[src/rtl/dmem_pkg.sv]
// dmem_pkg: shared types and constants for the data-memory arbiter.
// Holds FSM state encoding, one-hot size codes and the latched command.
package dmem_pkg;

   typedef enum logic [1:0] {
      IDLE   = 2'd0,
      ACCESS = 2'd1,
      DONE   = 2'd2
   } state_t;

   localparam logic [2:0] SZ_W = 3'b100;
   localparam logic [2:0] SZ_H = 3'b010;
   localparam logic [2:0] SZ_B = 3'b001;

   typedef struct packed {
      logic       b;
      logic       we;
      logic [2:0] size;
      logic       sext;
   } cmd_t;

endpackage

[src/rtl/dmem_load_ext.sv]
// dmem_load_ext: request legality check and big-endian load
// extraction with sign/zero extension.
module dmem_load_ext
   import dmem_pkg::*;
#(
   parameter int ADDR_W = 8
) (
   input  logic [2:0]  chk_size,
   input  logic [31:0] chk_addr,
   output logic        chk_err,
   input  logic        we,
   input  logic [2:0]  size,
   input  logic        sext,
   input  logic [31:0] m_rdata,
   output logic [31:0] rdata
);

   always_comb begin
      chk_err = 1'b0;
      if (!(chk_size inside {SZ_W, SZ_H, SZ_B}))
         chk_err = 1'b1;
      if (chk_size == SZ_H && chk_addr[0])
         chk_err = 1'b1;
      if (chk_size == SZ_W && chk_addr[1:0] != 2'b00)
         chk_err = 1'b1;
      if ((chk_addr >> ADDR_W) != 32'd0)
         chk_err = 1'b1;
   end

   // Addressed byte sits in the top lane of m_rdata.
   always_comb begin
      rdata = '0;
      if (!we) begin
         unique case (size)
            SZ_W: rdata = m_rdata;
            SZ_H: rdata = {{16{sext & m_rdata[31]}}, m_rdata[31:16]};
            SZ_B: rdata = {{24{sext & m_rdata[31]}}, m_rdata[31:24]};
            default: rdata = '0;
         endcase
      end
   end

endmodule

[src/rtl/dmem_arb.sv]
// dmem_arb: round-robin arbiter between the load/store unit (A) and
// the debug/loader port (B) onto a single-cycle data memory.
module dmem_arb
   import dmem_pkg::*;
#(
   parameter int ADDR_W = 8
) (
   input  logic        clk,
   input  logic        rst,
   input  logic        a_req,
   input  logic        b_req,
   input  logic        a_we,
   input  logic        b_we,
   input  logic [2:0]  a_size,
   input  logic [2:0]  b_size,
   input  logic        a_sext,
   input  logic        b_sext,
   input  logic [31:0] a_addr,
   input  logic [31:0] b_addr,
   input  logic [31:0] a_wdata,
   input  logic [31:0] b_wdata,
   output logic        a_gnt,
   output logic        b_gnt,
   output logic        a_done,
   output logic        b_done,
   output logic        a_err,
   output logic        b_err,
   output logic [31:0] a_rdata,
   output logic [31:0] b_rdata,
   output logic        m_cs,
   output logic        m_w,
   output logic        m_r,
   output logic [2:0]  m_sel,
   output logic [31:0] m_addr,
   output logic [31:0] m_wdata,
   input  logic [31:0] m_rdata
);

   state_t      state, state_nx;
   cmd_t        cmd, req_cmd;
   logic [31:0] req_addr, req_wdata;
   logic        prio_b, pick_b, grant, req_err;
   logic [31:0] ext_data;

   always_comb begin
      pick_b       = b_req & (~a_req | prio_b);
      req_cmd.b    = pick_b;
      req_cmd.we   = pick_b ? b_we : a_we;
      req_cmd.size = pick_b ? b_size : a_size;
      req_cmd.sext = pick_b ? b_sext : a_sext;
      req_addr     = pick_b ? b_addr : a_addr;
      req_wdata    = pick_b ? b_wdata : a_wdata;
   end

   dmem_load_ext #(.ADDR_W(ADDR_W)) u_ext (
      .chk_size (req_cmd.size),
      .chk_addr (req_addr),
      .chk_err  (req_err),
      .we       (cmd.we),
      .size     (cmd.size),
      .sext     (cmd.sext),
      .m_rdata  (m_rdata),
      .rdata    (ext_data)
   );

   always_comb begin
      state_nx = state;
      grant    = 1'b0;
      a_gnt    = 1'b0;
      b_gnt    = 1'b0;
      unique case (state)
         IDLE: begin
            if (!rst && (a_req || b_req)) begin
               grant    = 1'b1;
               a_gnt    = ~pick_b;
               b_gnt    = pick_b;
               state_nx = req_err ? DONE : ACCESS;
            end
         end
         ACCESS:  state_nx = DONE;
         DONE:    state_nx = IDLE;
         default: state_nx = IDLE;
      endcase
   end

   always_ff @(posedge clk) begin
      if (rst) begin
         state   <= IDLE;
         cmd     <= '0;
         prio_b  <= 1'b0;
         m_cs    <= 1'b0;
         m_w     <= 1'b0;
         m_r     <= 1'b0;
         m_sel   <= '0;
         m_addr  <= '0;
         m_wdata <= '0;
         a_done  <= 1'b0;
         b_done  <= 1'b0;
         a_err   <= 1'b0;
         b_err   <= 1'b0;
         a_rdata <= '0;
         b_rdata <= '0;
      end else begin
         state   <= state_nx;
         m_cs    <= 1'b0;
         m_w     <= 1'b0;
         m_r     <= 1'b0;
         m_sel   <= '0;
         m_addr  <= '0;
         m_wdata <= '0;
         a_done  <= 1'b0;
         b_done  <= 1'b0;
         a_err   <= 1'b0;
         b_err   <= 1'b0;
         if (grant) begin
            cmd    <= req_cmd;
            prio_b <= ~pick_b;
            if (req_err) begin
               // Illegal request skips the memory cycle entirely.
               a_done <= ~pick_b;
               b_done <= pick_b;
               a_err  <= ~pick_b;
               b_err  <= pick_b;
               if (pick_b) b_rdata <= '0;
               else        a_rdata <= '0;
            end else begin
               m_cs    <= 1'b1;
               m_w     <= req_cmd.we;
               m_r     <= ~req_cmd.we;
               m_sel   <= req_cmd.size;
               m_addr  <= req_addr;
               m_wdata <= req_wdata;
            end
         end
         if (state == ACCESS) begin
            a_done <= ~cmd.b;
            b_done <= cmd.b;
            if (cmd.b) b_rdata <= ext_data;
            else       a_rdata <= ext_data;
         end
      end
   end

endmodule

[config.mk]
export PLATFORM = ihp-sg13g2
export DESIGN_NAME = dmem_arb
export DESIGN_NICKNAME = d
export VERILOG_FILES = /design/src/rtl/dmem_pkg.sv /design/src/rtl/dmem_load_ext.sv /design/src/rtl/dmem_arb.sv
export SDC_FILE = /design/constraint.sdc
export NUM_CORES = 1
export LEC_CHECK = 0
export BUFFER_PORTS_ARGS = -buffer_cell sg13g2_buf_2
export CAP_MARGIN = 40
export CORE_AREA = 25 25 223 206
export DETAILED_ROUTE_END_ITERATION = 10
export DIE_AREA = 0 0 248 231
export GPL_ROUTABILITY_DRIVEN = 0
export GPL_TIMING_DRIVEN = 0
export SLEW_MARGIN = 20
export SYNTH_ARGS = -nofsm -noshare
export SYNTH_HDL_FRONTEND = slang
export SYNTH_SLANG_ARGS = --single-unit
[constraint.sdc]
create_clock -name clk -period 2.98 [get_ports clk]
set_input_delay 0.298 -clock clk [delete_from_list [all_inputs] [get_ports clk]]
set_output_delay 0.298 -clock clk [all_outputs]
set_load 0.02 [all_outputs]
Yosys cells after proc, flatten, opt, wreduce, memory -nomap -nowiden
Cells that the tools add are included.
{ "classes": {"n_eq_ne": 8, "bitwise_logic": 8, "n_mux": 37, "n_reduce_logical": 11} }
{ "ops": {"columns": ["op", "count"], "rows": [
  ["32-bit two-way mux", 13],
  ["32-bit case mux with 3 select lines", 1],
  ["32-bit nonzero test", 1],
  ["1-bit two-way mux", 19],
  ["3-bit by 1-bit == test with 1-bit output, second input constant", 2],
  ["3-bit by 2-bit == test with 1-bit output, second input constant", 2],
  ["3-bit == test, second input constant", 2],
  ["1-bit NOT", 5],
  ["2-bit two-way mux", 2],
  ["2-bit case mux with 2 select lines", 1],
  ["1-bit logical AND", 3],
  ["3-bit two-way mux", 1],
  ["3-bit nonzero test", 1],
  ["3-bit OR reduction", 1],
  ["1-bit AND", 2],
  ["2-bit by 1-bit == test with 1-bit output, second input constant", 1],
  ["2-bit zero test", 1],
  ["2-bit inequality test, second input constant", 1],
  ["2-bit nonzero test", 1],
  ["2-bit OR reduction", 1],
  ["1-bit zero test", 1],
  ["1-bit logical OR", 1],
  ["1-bit OR", 1]
]} }
{ "totals": {"elab_cells": 82, "input_bits": 174, "register_bits": 147, "output_inout_bits": 140} }

Longest topological paths before layout
Gate-level depths: netlist of the first run.
{ "depth": {"word_depth": 14, "ltp_mapped": 10, "mapped_depth_nobuf": 6} }

By module
Synthesis of the first run repeated with hierarchy kept, for this count alone.
{ "unflattened": {"cells_unflattened": 731, "area_unflattened_um2": 12870.7} }
{ "by_module_without_submodules": {"columns": ["module", "seq_area_each_um2", "cells_per_inst", "instances", "area_per_inst_um2"], "rows": [
  ["dmem_arb", 7201.4, 616, 1, 11748.2],
  ["dmem_load_ext", 0.0, 115, 1, 1122.5]
]} }

Least setup slack after synthesis of the first run
Ideal clock, no wire load.
{ "synth_path": {"path_kind": "input-to-reg", "startpoint": "input port a_addr[22]", "endpoint": "register m_sel[1]", "path_stages": 8, "setup_time_ns": 0.118, "t_required_ns": 2.862, "path_slack_ns": 1.599, "n_path_buf": 2, "t_arrival_ns": 1.263, "path_cell_list": "or4_1 nor4_1 nand4_1 o21ai_1 buf_4 and2_1 buf_8 and3_1"} }
{ "synth_between": {"elab_chain_len": 4} }
{ "synth_rtl": {"columns": ["element", "line", "source"], "rows": [
  ["start: declaration", "dmem_arb.sv:18", "input logic [31:0] a_addr,"],
  ["32-bit two-way mux", "dmem_arb.sv:51", "req_addr = pick_b ? b_addr : a_addr;"],
  ["32-bit nonzero test", "dmem_load_ext.sv:26", "if ((chk_addr >> ADDR_W) != 32'd0)"],
  ["1-bit two-way mux", "dmem_load_ext.sv:26", null],
  ["3-bit OR reduction (no line)", null, null],
  ["end signal: assignment", "dmem_arb.sv:130", "m_sel <= req_cmd.size;"],
  ["end: declaration", "dmem_arb.sv:33", "output logic [2:0] m_sel,"]
]} }
No other way between the ends.
A chain may end at the register's enable or synchronous reset.

Final worst setup path of the first run
{ "layout_path": {"startpoint": "register prio_b", "endpoint": "register m_wdata[30]"} }
{ "layout_between": {"elab_chain_len": 10, "elab_cells_between_ends": 18, "cone_classes": "eq/ne: 3; mux: 7; bitwise: 2; reduce/logical: 6"} }
{ "layout_rtl": {"columns": ["element", "line", "source"], "rows": [
  ["start: declaration", "dmem_arb.sv:42", "logic prio_b, pick_b, grant, req_err;"],
  ["start signal: assignment", "dmem_arb.sv:117", "prio_b <= ~pick_b;"],
  ["1-bit OR (*)", "dmem_arb.sv:46", "pick_b = b_req & (~a_req | prio_b);"],
  ["1-bit AND (*)", "dmem_arb.sv:46", null],
  ["3-bit two-way mux", "dmem_arb.sv:49", "req_cmd.size = pick_b ? b_size : a_size;"],
  ["3-bit == test (tied with other cells)", "dmem_load_ext.sv:20, dmem_load_ext.sv:24", null],
  ["3-bit nonzero test", "dmem_load_ext.sv:20", "if (!(chk_size inside {SZ_W, SZ_H, SZ_B}))"],
  ["1-bit two-way mux", "dmem_load_ext.sv:20", null],
  ["1-bit two-way mux", "dmem_load_ext.sv:22", "if (chk_size == SZ_H && chk_addr[0])"],
  ["1-bit two-way mux", "dmem_load_ext.sv:24", "if (chk_size == SZ_W && chk_addr[1:0] != 2'b00)"],
  ["1-bit two-way mux", "dmem_load_ext.sv:26", null],
  ["3-bit OR reduction (no line)", null, null],
  ["end signal: assignment", "dmem_arb.sv:132", "m_wdata <= req_wdata;"],
  ["end: declaration", "dmem_arb.sv:35", "output logic [31:0] m_wdata,"]
]} }
Every way passes the cells marked *; elsewhere a longest branch is shown, timed or not.

==> summary by stage, run 1 <==
Run status
The run finished, with violations left. The checks that failed: fanout limit.

Clocking
The buffer type at the clock tree root is buf_8. The number of buffers inserted by post-CTS setup repair is 0. Clock tree synthesis found a total of 147 sinks. The clock tree from TritonCTS is built. The number of buffers created by CTS is just under 50. In this run the number of H-tree levels came out at 5. The clock latency of the later-clocked register in the worst-skew pair is about 0.37 ns. The buffer levels on the longest clock path is 3.

The number of cells upsized or downsized after cts is 0. The cts-stage hold buffer count is 0. The clock-pin slew on the worst setup and hold paths is around 0.03 ns.

GRT
The global-route track usage on Metal3 is a little over an eighth. The wire length of the first global-routing pass is between 50000 and 60000 um. The pin count of the biggest net entering global routing is 17. Global routing used 9.11% of the available tracks across all layers. In this run the most used layer during global routing was Metal2. Global routing used a little under a quarter of the available Metal2 tracks. The number of global-route vias before repair is approximately 7200. The initial antenna violation count is 0.

The total global routing overflow is 0. Global routing consumed, on the Metal4 layer, less than 1% of the routing resources.

Timing
The number of pins with negative max-slew slack in the final report came to 0. After layout, the worst path uses 73.2% of the clock period. Setup repair after global routing left no endpoint under its margin. The final number of hold-violating endpoints came to 0.

The number of max-fanout violations in the final report is 1. Across the routed clock network, the largest skew measured is approximately 0.0080 ns. The clock period could shrink to between 2 and 2.5 ns.

The worst relative slew slack is between 80% and 90%. After layout, the worst setup slack is 0.799 ns. The final setup TNS is 0 ns. The post-route worst hold slack is 0.0786 ns. Setup violations remaining at the end of the flow were counted as 0. The slew of the pin with the lowest slew margin is between 0.4 and 0.5 ns.

Based on the critical path, the design can be clocked at up to 459 MHz.

Drt
Dividing the detail-routed wire length by the instance count gives approximately 31 um. In the routed design, unresolved DRC markers number 0. For this block, the routed nets add up to around 40000 um of wire. The residual antenna-violating net count after detailed routing is 0. The first routing iteration left 389 violations. The vias after detailed routing is roughly 7000. Dividing the detail-routed via count by the number of cells gives around 5.4.

The first detailed-routing pass ran for 5 iterations.

Power and ir drop
For this design the ratio of total power to cell area is about 290 mW/mm^2. Of the total power, registers draw 50.4%. The switching component of the power is between 0.9 and 1 mW. In this run, the clock network consumes a little over two fifths of the power. The leakage power total is approximately 1100 nW. Net switching is 17.3% of the power.

The combinational share of power is under 10%. Cell internal power was estimated by the tool at 4.43 mW. IR analysis of the VDD net gives a maximum drop of between 5 and 6 mV.

Floorplan
The die footprint is between 0.05 and 0.06 mm^2. The initial utilization of the core area, before any placement, comes to 35.5%. The number of rows created at floorplan is 47. The floorplan step set the die height to 231 um. For this design the top-level I/O count stands at roughly 310. The inserted tap cell count is 0.

The area of the core region is roughly 0.035 mm^2. From left edge to right edge, the die measures between 200 and 250 um.

Synthesis
After synthesis, the netlist uses 36 different library cells. In the synthesized netlist, the cells that appear most often are nand2_1 (161), dfrbpq_1 (147), a22oi_1 (82). The post-synthesis instance area is ~0.012 mm^2. The synthesized area per cell is around 18 um^2. The biggest area contributor in the post-synthesis netlist is dfrbpq_1. The fraction of synthesized cell area taken by the top area cell type is 57.8%. The most frequent cell after synthesis is nand2_1. The top flip-flop cell by instance count after synthesis is dfrbpq_1. The number of instances in the synthesized netlist is 703.

For this run, the number of Yosys warnings is 1. Sorting the synthesized cells by area gives the leading types as dfrbpq_1 (58%), nand2_1 (9.4%), a22oi_1 (7.1%). After synthesis, flip-flops and latches occupy ~58% of the total area. The flop and latch count out of synthesis is about 150.

Min path
The tightest min-delay check is of the input port to flip-flop type. The depth of the worst hold-timing path is 2.

Worst setup path
The launching element type of the critical path is a flip-flop. The worst endpoint required time is 3.21 ns. The arrival time of data at the critical path endpoint is 2.41 ns. The cell count of the worst reg-to-reg path is 12. The worst setup path is captured at a flip-flop. The highest net fanout along the worst path is 8.

The start-to-end type of the worst setup path is flip-flop to flip-flop.

Job
Max-cap violations in this run came to 0.

Layout
The final standard cell area without fillers is 0.0184 mm^2. Relative to the synthesized area, the layout overhead comes to 48.1%. The share of post-route cells with drive strength above 1 is 31.3%.

0 antenna diodes ended up in the layout. The number of nets in the final layout is 1458.

Placed design
OpenSTA, run right after detailed placement, puts the worst setup slack at between 0.5 and 0.6 ns. The post-DP HPWL is between 30000 and 40000 um. The total placed instance area is 0.0169 mm^2.

The number of port buffers is around 310.
## worst paths after layout
check | slack (ns) | to | startpoint
hold reg to reg | 0.31 | b_rdata[7]$_SDFF_PP0_ | b_rdata[7]$_SDFF_PP0_
setup reg to reg | 0.80 | m_wdata[30]$_SDFF_PP0_ | prio_b$_SDFFE_PP0P_
setup / recovery | 0.80 | m_wdata[30]$_SDFF_PP0_ | prio_b$_SDFFE_PP0P_
hold / removal | 0.08 | cmd[0]$_SDFFE_PP0P_ | rst
## worst max-delay path: stages (launching register included)
cell and delay (ns):
dfrbpq_1 0.17, nand2b_2 0.14, a21oi_1 0.10, a22oi_1 0.18
nor3_2 0.16, buf_4 0.13, buf_1 0.17, nand3_1 0.15
buf_8 0.11, buf_1 0.28, buf_16 0.16, buf_1 0.17
a21oi_1 0.12
## state kept, by name (all words and copies together) (netlist names)
register,cells
m_addr,32
cmd,6
a_done,1
b_err,1
b_rdata,32
m_w,1
m_r,1
a_err,1
m_wdata,32
a_rdata,32
prio_b,1
b_done,1
state,2
m_sel,3
m_cs,1
## cell usage in the layout, fill, tap and decap left out, drive strengths merged, types with 2 or more instances in the layout
cell type  netlist  final
a21o            16     16
a22oi           82     82
mux2             4      4
nand3           11     11
nor4             8      8
nor2            22     22
a21oi           49     49
nand4            2      2
and2            15     15
nand2          162    162
o21ai           73     73
tiehi            1    147
nand2b           5      5
and3             2      2
or4              2      2
nor3            12     12
nor2b            8      8
inv             12     25
tielo            1     24
buf             58    468
dfrbpq         147    147
or2              7      7
## metrics by stage
step	instances	utilization, %	power, mW
after global placement	1184	47.1	3.03
after global routing	1295	52.6	5.53
after floorplan	872	-	2.88
after CTS	1295	52.6	5.38
after detailed placement	1233	48.1	3.05
final	1295	52.6	5.35
## cell type report
| cell class | count | area (um^2) |
|---|---|---|
| inverters | 12 | 65.3 |
| plain buffers | 58 | 697 |
| fillers | 2032 | 16600 |
| flip-flops and latches | 147 | 7200 |
| tie cells | 171 | 1240 |
| multi-input cells | 484 | 4480 |
| clock inverters | 13 | 70.8 |
| clock buffers | 49 | 1500 |
| repair buffers | 361 | 3190 |
## per-layer routing
| layer | vias to the layer above | wire, um |
|---|---|---|
| Metal5 | - | 24 |
| Metal4 | 2 | 1780 |
| Metal3 | 201 | 16500 |
| Metal2 | 3190 | 22000 |
| Metal1 | 3577 | - |
## cell families (layout without fill, tap and decap cells)
group           count (synthesis)  in the layout  share of synthesized area [%]
simple gates                  259            259                           16.9
mux                             4              4                          0.583
flops                         147            147                           57.8
buf+inv                        70            493                           6.12
other cells                     2            171                          0.117
compound gates                220            220                           18.3
xor+xnor                        1              1                          0.117
## power by group through the flow
stage          Clock [mW]  Combinational [mW]  Sequential (mW)
6_report             2.33               0.331             2.70
5_1_grt              2.46               0.364             2.70
4_1_cts              2.36               0.326             2.70
3_5_place_dp            0               0.325             2.72
3_3_place_gp            0               0.308             2.72
2_1_floorplan           0               0.148             2.73
(Power assumes the default switching activity.)
==> run 2: changes to the inputs <==
==> constraint.sdc (replaced) <==
create_clock -name clk -period 2.1 [get_ports clk]
set_input_delay 0.21 -clock clk [delete_from_list [all_inputs] [get_ports clk]]
set_output_delay 0.21 -clock clk [all_outputs]
set_load 0.02 [all_outputs]
==> summary by stage, run 2 (synthesis results as in run 1) <==
GRT
The initial antenna violation count is 0 (unchanged). The total track usage came to 9.18% (was 9.11%). The Metal2 layer usage reported by global route is 23.8% (was 23.5%). The global-route track usage on Metal3 came to 13.7% (was 13.6%). The pin count of the biggest net entering global routing is 17 (unchanged).

The total global routing overflow came to 0 (unchanged). The number of global-route vias before repair is 7288 (was 7209). The Metal4 capacity usage during global routing is 0.350% (was 0.261%).

The routing layer with the top usage in global route is Metal2 (unchanged). The wire length of the first global-routing pass is 58100 um (was 57600 um).

Power and ir drop
The sum of internal, switching and leakage power came to 7.62 mW (was 5.35 mW). The total internal power is 6.30 mW (was 4.43 mW). The switching share of power is 17.3% (about the same). The combinational share of power came to 6.4% (was 6.2%).

The leakage power total is 1130 nW (was 1150 nW). The largest vdd supply drop is 17.6 mV (was 5.98 mV). The areal power density over the cells is 406 mW/mm^2 (was 290 mW/mm^2). The sequential share of power is 50.2% (was 50.4%). The part of the total power dissipated in the clock network is 43.3% (was 43.4%).

The switching component of the power was 1.32 mW (was 0.926 mW).

Floorplan
The die footprint is 0.0573 mm^2 (unchanged). The overall die width was 248 um (unchanged). The y dimension of the die was 231 um (unchanged). The I/O pin count came to 314 (unchanged).

The initial cell density of the core came to 35.5% (unchanged). The area of the core region is 0.0350 mm^2 (unchanged). The inserted tap cell count is 0 (unchanged).

The number of rows created at floorplan was 47 (unchanged).

Layout
The number of nets in the final layout is 1479 (was 1458). The area taken by flip-flops and latches is 0.00720 mm^2 (unchanged). The final-layout fill cell count is 2013 (was 2032). The most common library cell in the layout ignoring fill and taps is buf_2 (unchanged). The footprint of the multi-input gates is 0.00448 mm^2 (unchanged). The post-synthesis to final-layout area growth came to 50.6% (was 48.1%). The final cell utilization of the core is 53.5% (was 52.6%). Leading cell types in the layout, fill and taps excluded: buf_2 (319), nand2_1 (161), dfrbpq_1 (147), tiehi (147), buf_1 (87) (was buf_2 (317), nand2_1 (161), dfrbpq_1 (147), tiehi (147), buf_1 (86)). The share of post-route cells with drive strength above 1 is 31.0% (was 31.3%). The antenna diode count came to 0 (unchanged).

Worst setup path
The worst endpoint required time is 1.89 ns (was 3.21 ns). The worst path buffer plus inverter count was 7 (was 6). The launching element type of the critical path is an input port (was flip-flop). The kind of capture point of the worst setup path was an output pin (was flip-flop). The worst setup path startpoint is rst (was prio_b$_SDFFE_PP0P_). The critical path's top delay family is buffers and inverters (unchanged).

The capturing instance or port of the critical path is a_gnt (was m_wdata[30]$_SDFF_PP0_). The delay of the slowest cell on the worst path is 0.39 ns (was 0.28 ns). The master of the slowest instance on the critical path is dlygate4sd3_1 (was buf_1).

The cell type with the highest occurrence count on the critical path is buf_1 (unchanged). The worst reg2reg path startpoint is prio_b$_SDFFE_PP0P_ (unchanged). List of cells traversed by the critical path: dlygate4sd3_1 -> buf_4 -> buf_1 -> nor3_1 -> o21ai_1 -> nand2b_1 -> buf_1 -> buf_1 -> inv_1 -> buf_2 (was nand2b_2 -> a21oi_1 -> a22oi_1 -> nor3_2 -> buf_4 -> buf_1 -> nand3_1 -> buf_8 -> buf_1 -> buf_16 -> buf_1 -> a21oi_1). The start-to-end type of the worst setup path is input port to output pin (was flip-flop to flip-flop). The capturing point of the worst reg2reg path is b_rdata[26]$_SDFF_PP0_ (was m_wdata[30]$_SDFF_PP0_).

The highest net fanout along the worst path was 8 (unchanged). The setup slack of the worst register-to-register path is 0.17 ns (was 0.80 ns). The cell count of the worst reg-to-reg path is 11 (was 12). The arrival time of data at the critical path endpoint is 1.73 ns (was 2.41 ns). The logic depth of the worst path, buffers included is 10 (was 12).

Clocking
The depth of the CTS H-tree was 5 (unchanged). The clock tree from TritonCTS is built (unchanged). The clock-pin slew on the worst setup and hold paths is 0.03 ns (about the same). The clock latency of the later-clocked register in the worst-skew pair is 0.37 ns (about the same).

The number of sinks handled by clock tree synthesis is 147 (unchanged). The number of buffers created by CTS is 49 (unchanged). The buffer levels on the longest clock path is 3 (unchanged). The buffer type at the clock tree root is buf_8 (unchanged).

Drt
The Metal4 layer wire length in the routed design is 1650 um (was 1780 um). The residual antenna-violating net count after detailed routing came to 0 (unchanged). The number of remaining DRC errors is 0 (unchanged).

The total routed wirelength is 40800 um (was 40300 um). The routed length on Metal2 is 22600 um (was 22000 um). The routed length on Metal3 is 16500 um (about the same). The vias after detailed routing came to 7125 (was 6970).

The detail-routed net length per standard cell is 31.0 um (was 31.1 um). The initial DRC count came to 371 (was 389). The count of TritonRoute iterations in the first routing pass is 5 (unchanged). The via density per instance is 5.41 (was 5.38).

Job
The number of max-capacitance violations reported came to 0 (unchanged).

Timing
Timing would allow up to 514 MHz. The worst relative slew slack is 88.2% (was 83.6%). The worst clock skew on the final layout is 0.00744 ns (was 0.00801 ns). The number of max-fanout violations in the final report is 1 (unchanged). The final-report setup violation count is 0 (unchanged).

The final number of hold-violating endpoints is 0 (unchanged). The slew of the pin with the lowest slew margin is 0.295 ns (was 0.412 ns). The share of the clock period used by the worst path is between 90% and 100%. The number of pins with negative max-slew slack in the final report came to 0 (unchanged).

The post-route minimum period is about 1.9 ns.

Placed design
The number of port buffers is 312 (unchanged). The post-DP HPWL was 34000 um (unchanged).

Min path
The startpoint of the lowest-slack hold path is a_wdata[24] (was rst). The worst min-delay path category was input port to flip-flop (unchanged).

Run status
Result of the run: finished with violations (unchanged). Violations in the final reports: fanout limit (unchanged).
-- run 2: power groups by stage --
stage,clock [mW],sequential [mW],combinational (mW)
after floorplan,0,3.87,0.210
after global placement,0,3.86,0.438
after detailed placement,0,3.86,0.461
after CTS,3.35,3.83,0.478
after global routing,3.50,3.83,0.539
final,3.30,3.83,0.491
-- run 2: worst min path at each step --
stage | to | slack, ns | depth (start not counted)
after floorplan | prio_b$_SDFFE_PP0P_ | 0.28 | 2
after global placement | b_rdata[0]$_SDFF_PP0_ | 0.29 | 2
after detailed placement | b_rdata[10]$_SDFF_PP0_ | 0.30 | 2
after CTS | m_wdata[23]$_SDFF_PP0_ | 0.0001 | 3
after global routing | m_wdata[2]$_SDFF_PP0_ | 0.0007 | 3
final | m_wdata[24]$_SDFF_PP0_ | 0.02 | 3
-- run 2: layout make-up --
cell class              count  area share (%)
flip-flops and latches    147            38.4
multi-input cells         484            23.9
repair buffers            382            18.7
clock buffers              49            8.02
tie cells                 171            6.61
plain buffers              58            3.71
clock inverters            13           0.377
inverters                  12           0.348
-- run 2: repair_timing --
| action | in CTS | in global routing |
|---|---|---|
| setup endpoints to repair | 32 | 33 |
| endpoints found under the hold margin | 12 | 3 |
| pin swaps | 0 | 1 |
| gates cloned | 0 | 0 |
| setup buffers | 0 | 4 |
| resized for setup | 1 | 3 |
| hold buffers | 14 | 3 |
-- run 2: metrics by stage --
stage                     cell area, um^2  std cells  hold WS [ns]  TNS [ns]  setup WS (ns)
after floorplan                     13700        872         0.283         0          0.807
after global placement              16500       1184         0.293         0          0.424
after detailed placement            16900       1233         0.299     -7.03         -0.259
after CTS                           18700       1309      0.000131         0        0.00541
after global routing                18800       1316      0.000658  -0.00580       -0.00541
final                               18800       1316        0.0161         0          0.156
-- run 2: worst min-delay path, stage by stage --
cell	delay (ns)
buf_2	0.06
nand2_1	0.03
a21oi_1	0.05
-- run 2: metal layers --
| layer | vias up | share of wire (%) |
|---|---|---|
| Metal2 | 3282 | 55 |
| Metal5 | - | 0.088 |
| Metal1 | 3620 | - |
| Metal3 | 218 | 41 |
| Metal4 | 5 | 4.0 |
==> run 3: changes to the inputs <==
--- a/config.mk
+++ b/config.mk
@@ -7,11 +7,12 @@
 export LEC_CHECK = 0
 export BUFFER_PORTS_ARGS = -buffer_cell sg13g2_buf_2
 export CAP_MARGIN = 40
-export CORE_AREA = 25 25 223 206
+export CORE_AREA = 25 25 195 181
 export DETAILED_ROUTE_END_ITERATION = 10
-export DIE_AREA = 0 0 248 231
+export DIE_AREA = 0 0 220 206
 export GPL_ROUTABILITY_DRIVEN = 0
 export GPL_TIMING_DRIVEN = 0
+export PLACE_DENSITY = 0.8
 export SLEW_MARGIN = 20
 export SYNTH_ARGS = -nofsm -noshare
 export SYNTH_HDL_FRONTEND = slang
==> summary by stage, run 3 (synthesis results as in run 1) <==
Drt
The count of TritonRoute iterations in the first routing pass is 5 (unchanged). The top routing layer in use is Metal5 (unchanged). The routed length on Metal3 is 16300 um (was 16500 um). The routed length on Metal2 is 22100 um (was 22600 um). The total routed wirelength is 40700 um (was 40800 um). The initial DRC count is 635 (was 371). The via density per instance is 5.47 (was 5.41). The number of remaining DRC errors is 0 (unchanged). The residual antenna-violating net count after detailed routing is 0 (unchanged). The vias after detailed routing is 7267 (was 7125). The detail-routed net length per standard cell is 30.6 um (was 31.0 um). The Metal4 layer wire length in the routed design came to 2280 um (was 1650 um).

Floorplan
The initial cell density of the core is 48.6% (was 35.5%). The inserted tap cell count is 0 (unchanged). The overall die width is 220 um (was 248 um).

The area of the core region is 0.0256 mm^2 (was 0.0350 mm^2). The I/O pin count came to 314 (unchanged). The number of rows created at floorplan came to 40 (was 47). The y dimension of the die was 206 um (was 231 um). The die footprint is 0.0453 mm^2 (was 0.0573 mm^2).

GRT
The initial antenna violation count is 0 (unchanged). The wire length of the first global-routing pass was 56500 um (was 58100 um). The pin count of the biggest net entering global routing is 17 (unchanged). The total track usage is 11.5% (was 9.18%). The total global routing overflow is 0 (unchanged). The number of global-route vias before repair came to 7226 (was 7288).

Power and ir drop
The combinational share of power is 6.7% (was 6.4%). The leakage power total is 557 nW (was 1130 nW). The sequential share of power is 50.2% (about the same). The part of the total power dissipated in the clock network is 43.1% (was 43.3%). The switching component of the power is 1.31 mW (was 1.32 mW). The areal power density over the cells is 402 mW/mm^2 (was 406 mW/mm^2). The largest vdd supply drop is 26.5 mV (was 17.6 mV). The switching share of power is 17.2% (was 17.3%). The total internal power is 6.31 mW (was 6.30 mW).

The sum of internal, switching and leakage power was 7.62 mW (about the same).

Worst setup path
The worst endpoint required time was 1.89 ns (about the same). The arrival time of data at the critical path endpoint is 1.75 ns (was 1.73 ns). The start-to-end type of the worst setup path is input port to output pin (unchanged).

The launching element type of the critical path is an input port (unchanged). The highest net fanout along the worst path is 8 (unchanged). The kind of capture point of the worst setup path is an output pin (unchanged).

Clocking
The clock-pin slew on the worst setup and hold paths is 0.03 ns (about the same). The clock tree from TritonCTS is built (unchanged). The number of sinks handled by clock tree synthesis is 147 (unchanged). The buffer levels on the longest clock path is 3 (unchanged).

The depth of the CTS H-tree is 5 (unchanged). The clock latency of the later-clocked register in the worst-skew pair is 0.37 ns (about the same). The buffer type at the clock tree root is buf_8 (unchanged). The number of buffers created by CTS was 49 (unchanged).

Layout
The post-synthesis to final-layout area growth is 52.3% (was 50.6%). The number of nets in the final layout is 1492 (was 1479). The most common library cell in the layout ignoring fill and taps is buf_2 (unchanged). The non-filler instance count after layout is 1329 (was 1316). The final-layout fill cell count is 1178 (was 2013). The final standard cell area without fillers is 0.0190 mm^2 (was 0.0188 mm^2). Leading cell types in the layout, fill and taps excluded: buf_2 (320), nand2_1 (161), dfrbpq_1 (147), tiehi (147), buf_1 (86) (was buf_2 (319), nand2_1 (161), dfrbpq_1 (147), tiehi (147), buf_1 (87)). The share of post-route cells with drive strength above 1 came to 30.7% (was 31.0%). The antenna diode count was 0 (unchanged).

Placed design
The number of port buffers is 312 (unchanged). The post-DP HPWL is 32600 um (was 34000 um). The total placed instance area came to 0.0169 mm^2 (unchanged). The count of placed standard cells including taps is 1233 (unchanged).

Job
The number of max-capacitance violations reported is 0 (unchanged).

Timing
The post-route minimum period is 1.96 ns (was 1.94 ns). The share of the clock period used by the worst path came to 93.3% (was 92.6%). The final setup TNS is 0 ns (unchanged). The upper clock frequency limit is 510 MHz (was 514 MHz).

The number of max-fanout violations in the final report is 1 (unchanged). The number of pins with negative max-slew slack in the final report is 0 (unchanged). The final-report setup violation count is 0 (unchanged). The slew of the pin with the lowest slew margin came to 0.377 ns (was 0.295 ns).

The worst clock skew on the final layout is 0.0123 ns (was 0.00744 ns). The worst relative slew slack was 85.0% (was 88.2%). The final number of hold-violating endpoints is 0 (unchanged). Setup repair after global routing left no endpoint under its margin.

Run status
Result of the run: finished with violations (unchanged). Violations in the final reports: fanout limit (unchanged).

Min path
The worst min-delay path category is input port to flip-flop (unchanged).
[run 3: cell count changes in the layout (fill, tap and decap cells not counted)]
cell / before / now
buf_2: 319 / 320
dlygate4sd3_1: 17 / 31
buf_4: 10 / 9
buf_1: 87 / 86
[run 3: what timing repair did]
| action | CTS | global route |
|---|---|---|
| hold endpoints to repair | 15 | 10 |
| setup buffers | 0 | 3 |
| gates resized for setup | 1 | 2 |
| hold buffers | 18 | 13 |
| setup endpoints to repair | 32 | 31 |
[run 3: critical path: stages]
cell and delay, ns:
dlygate4sd3_1 0.37, buf_4 0.09, buf_1 0.15, nor3_1 0.15
o21ai_1 0.16, nand2b_1 0.14, buf_1 0.11, buf_1 0.17
inv_1 0.07, buf_2 0.12
[run 3: area by class of cell]
| type | instances | area [um^2] | area share [%] |
|---|---|---|---|
| plain buffers | 58 | 697 | 3.67 |
| clock buffers | 49 | 1500 | 7.93 |
| clock inverters | 13 | 70.8 | 0.373 |
| inverters | 12 | 65.3 | 0.344 |
| multi-input cells | 484 | 4480 | 23.6 |
| flip-flops and latches | 147 | 7200 | 37.9 |
| tie cells | 171 | 1240 | 6.54 |
| repair buffers | 395 | 3720 | 19.6 |
[run 3: power by group through the flow]
stage               Sequential (mW)  Combinational (mW)  Clock (mW)
floorplan                      3.87               0.210           0
global placement               3.86               0.429           0
detailed placement             3.86               0.455           0
CTS                            3.83               0.477        3.29
global route                   3.83               0.559        3.44
finish                         3.83               0.511        3.28
[run 3: through the flow]
step / hold slack [ns] / worst slack [ns] / util [%]
5_1_grt: 0.000121 / 0.0236 / 74.1
4_1_cts: 0.0000627 / 0.0649 / 73.2
3_5_place_dp: 0.300 / -0.187 / 65.8
6_report: 0.0167 / 0.141 / 74.1
3_3_place_gp: 0.292 / 0.547 / 64.5
2_1_floorplan: 0.283 / 0.807 / -
[run 3: worst paths after layout]
check                      start                     to  slack, ns  cells after the start
min reg2reg  prio_b$_SDFFE_PP0P_    prio_b$_SDFFE_PP0P_       0.30                      2
max reg2reg  prio_b$_SDFFE_PP0P_   m_addr[2]$_SDFF_PP0_       0.16                     13
max                          rst                  a_gnt       0.14                     10
min                   b_wdata[7]  m_wdata[7]$_SDFF_PP0_       0.02                      3
[run 3: metal layers]
| metal | GRT usage, % | vias to the layer above |
|---|---|---|
| Metal2 | 29.7 | 3325 |
| Metal5 | 0 | - |
| Metal1 | - | 3637 |
| Metal3 | 16.7 | 300 |
| Metal4 | 0.975 | 5 |
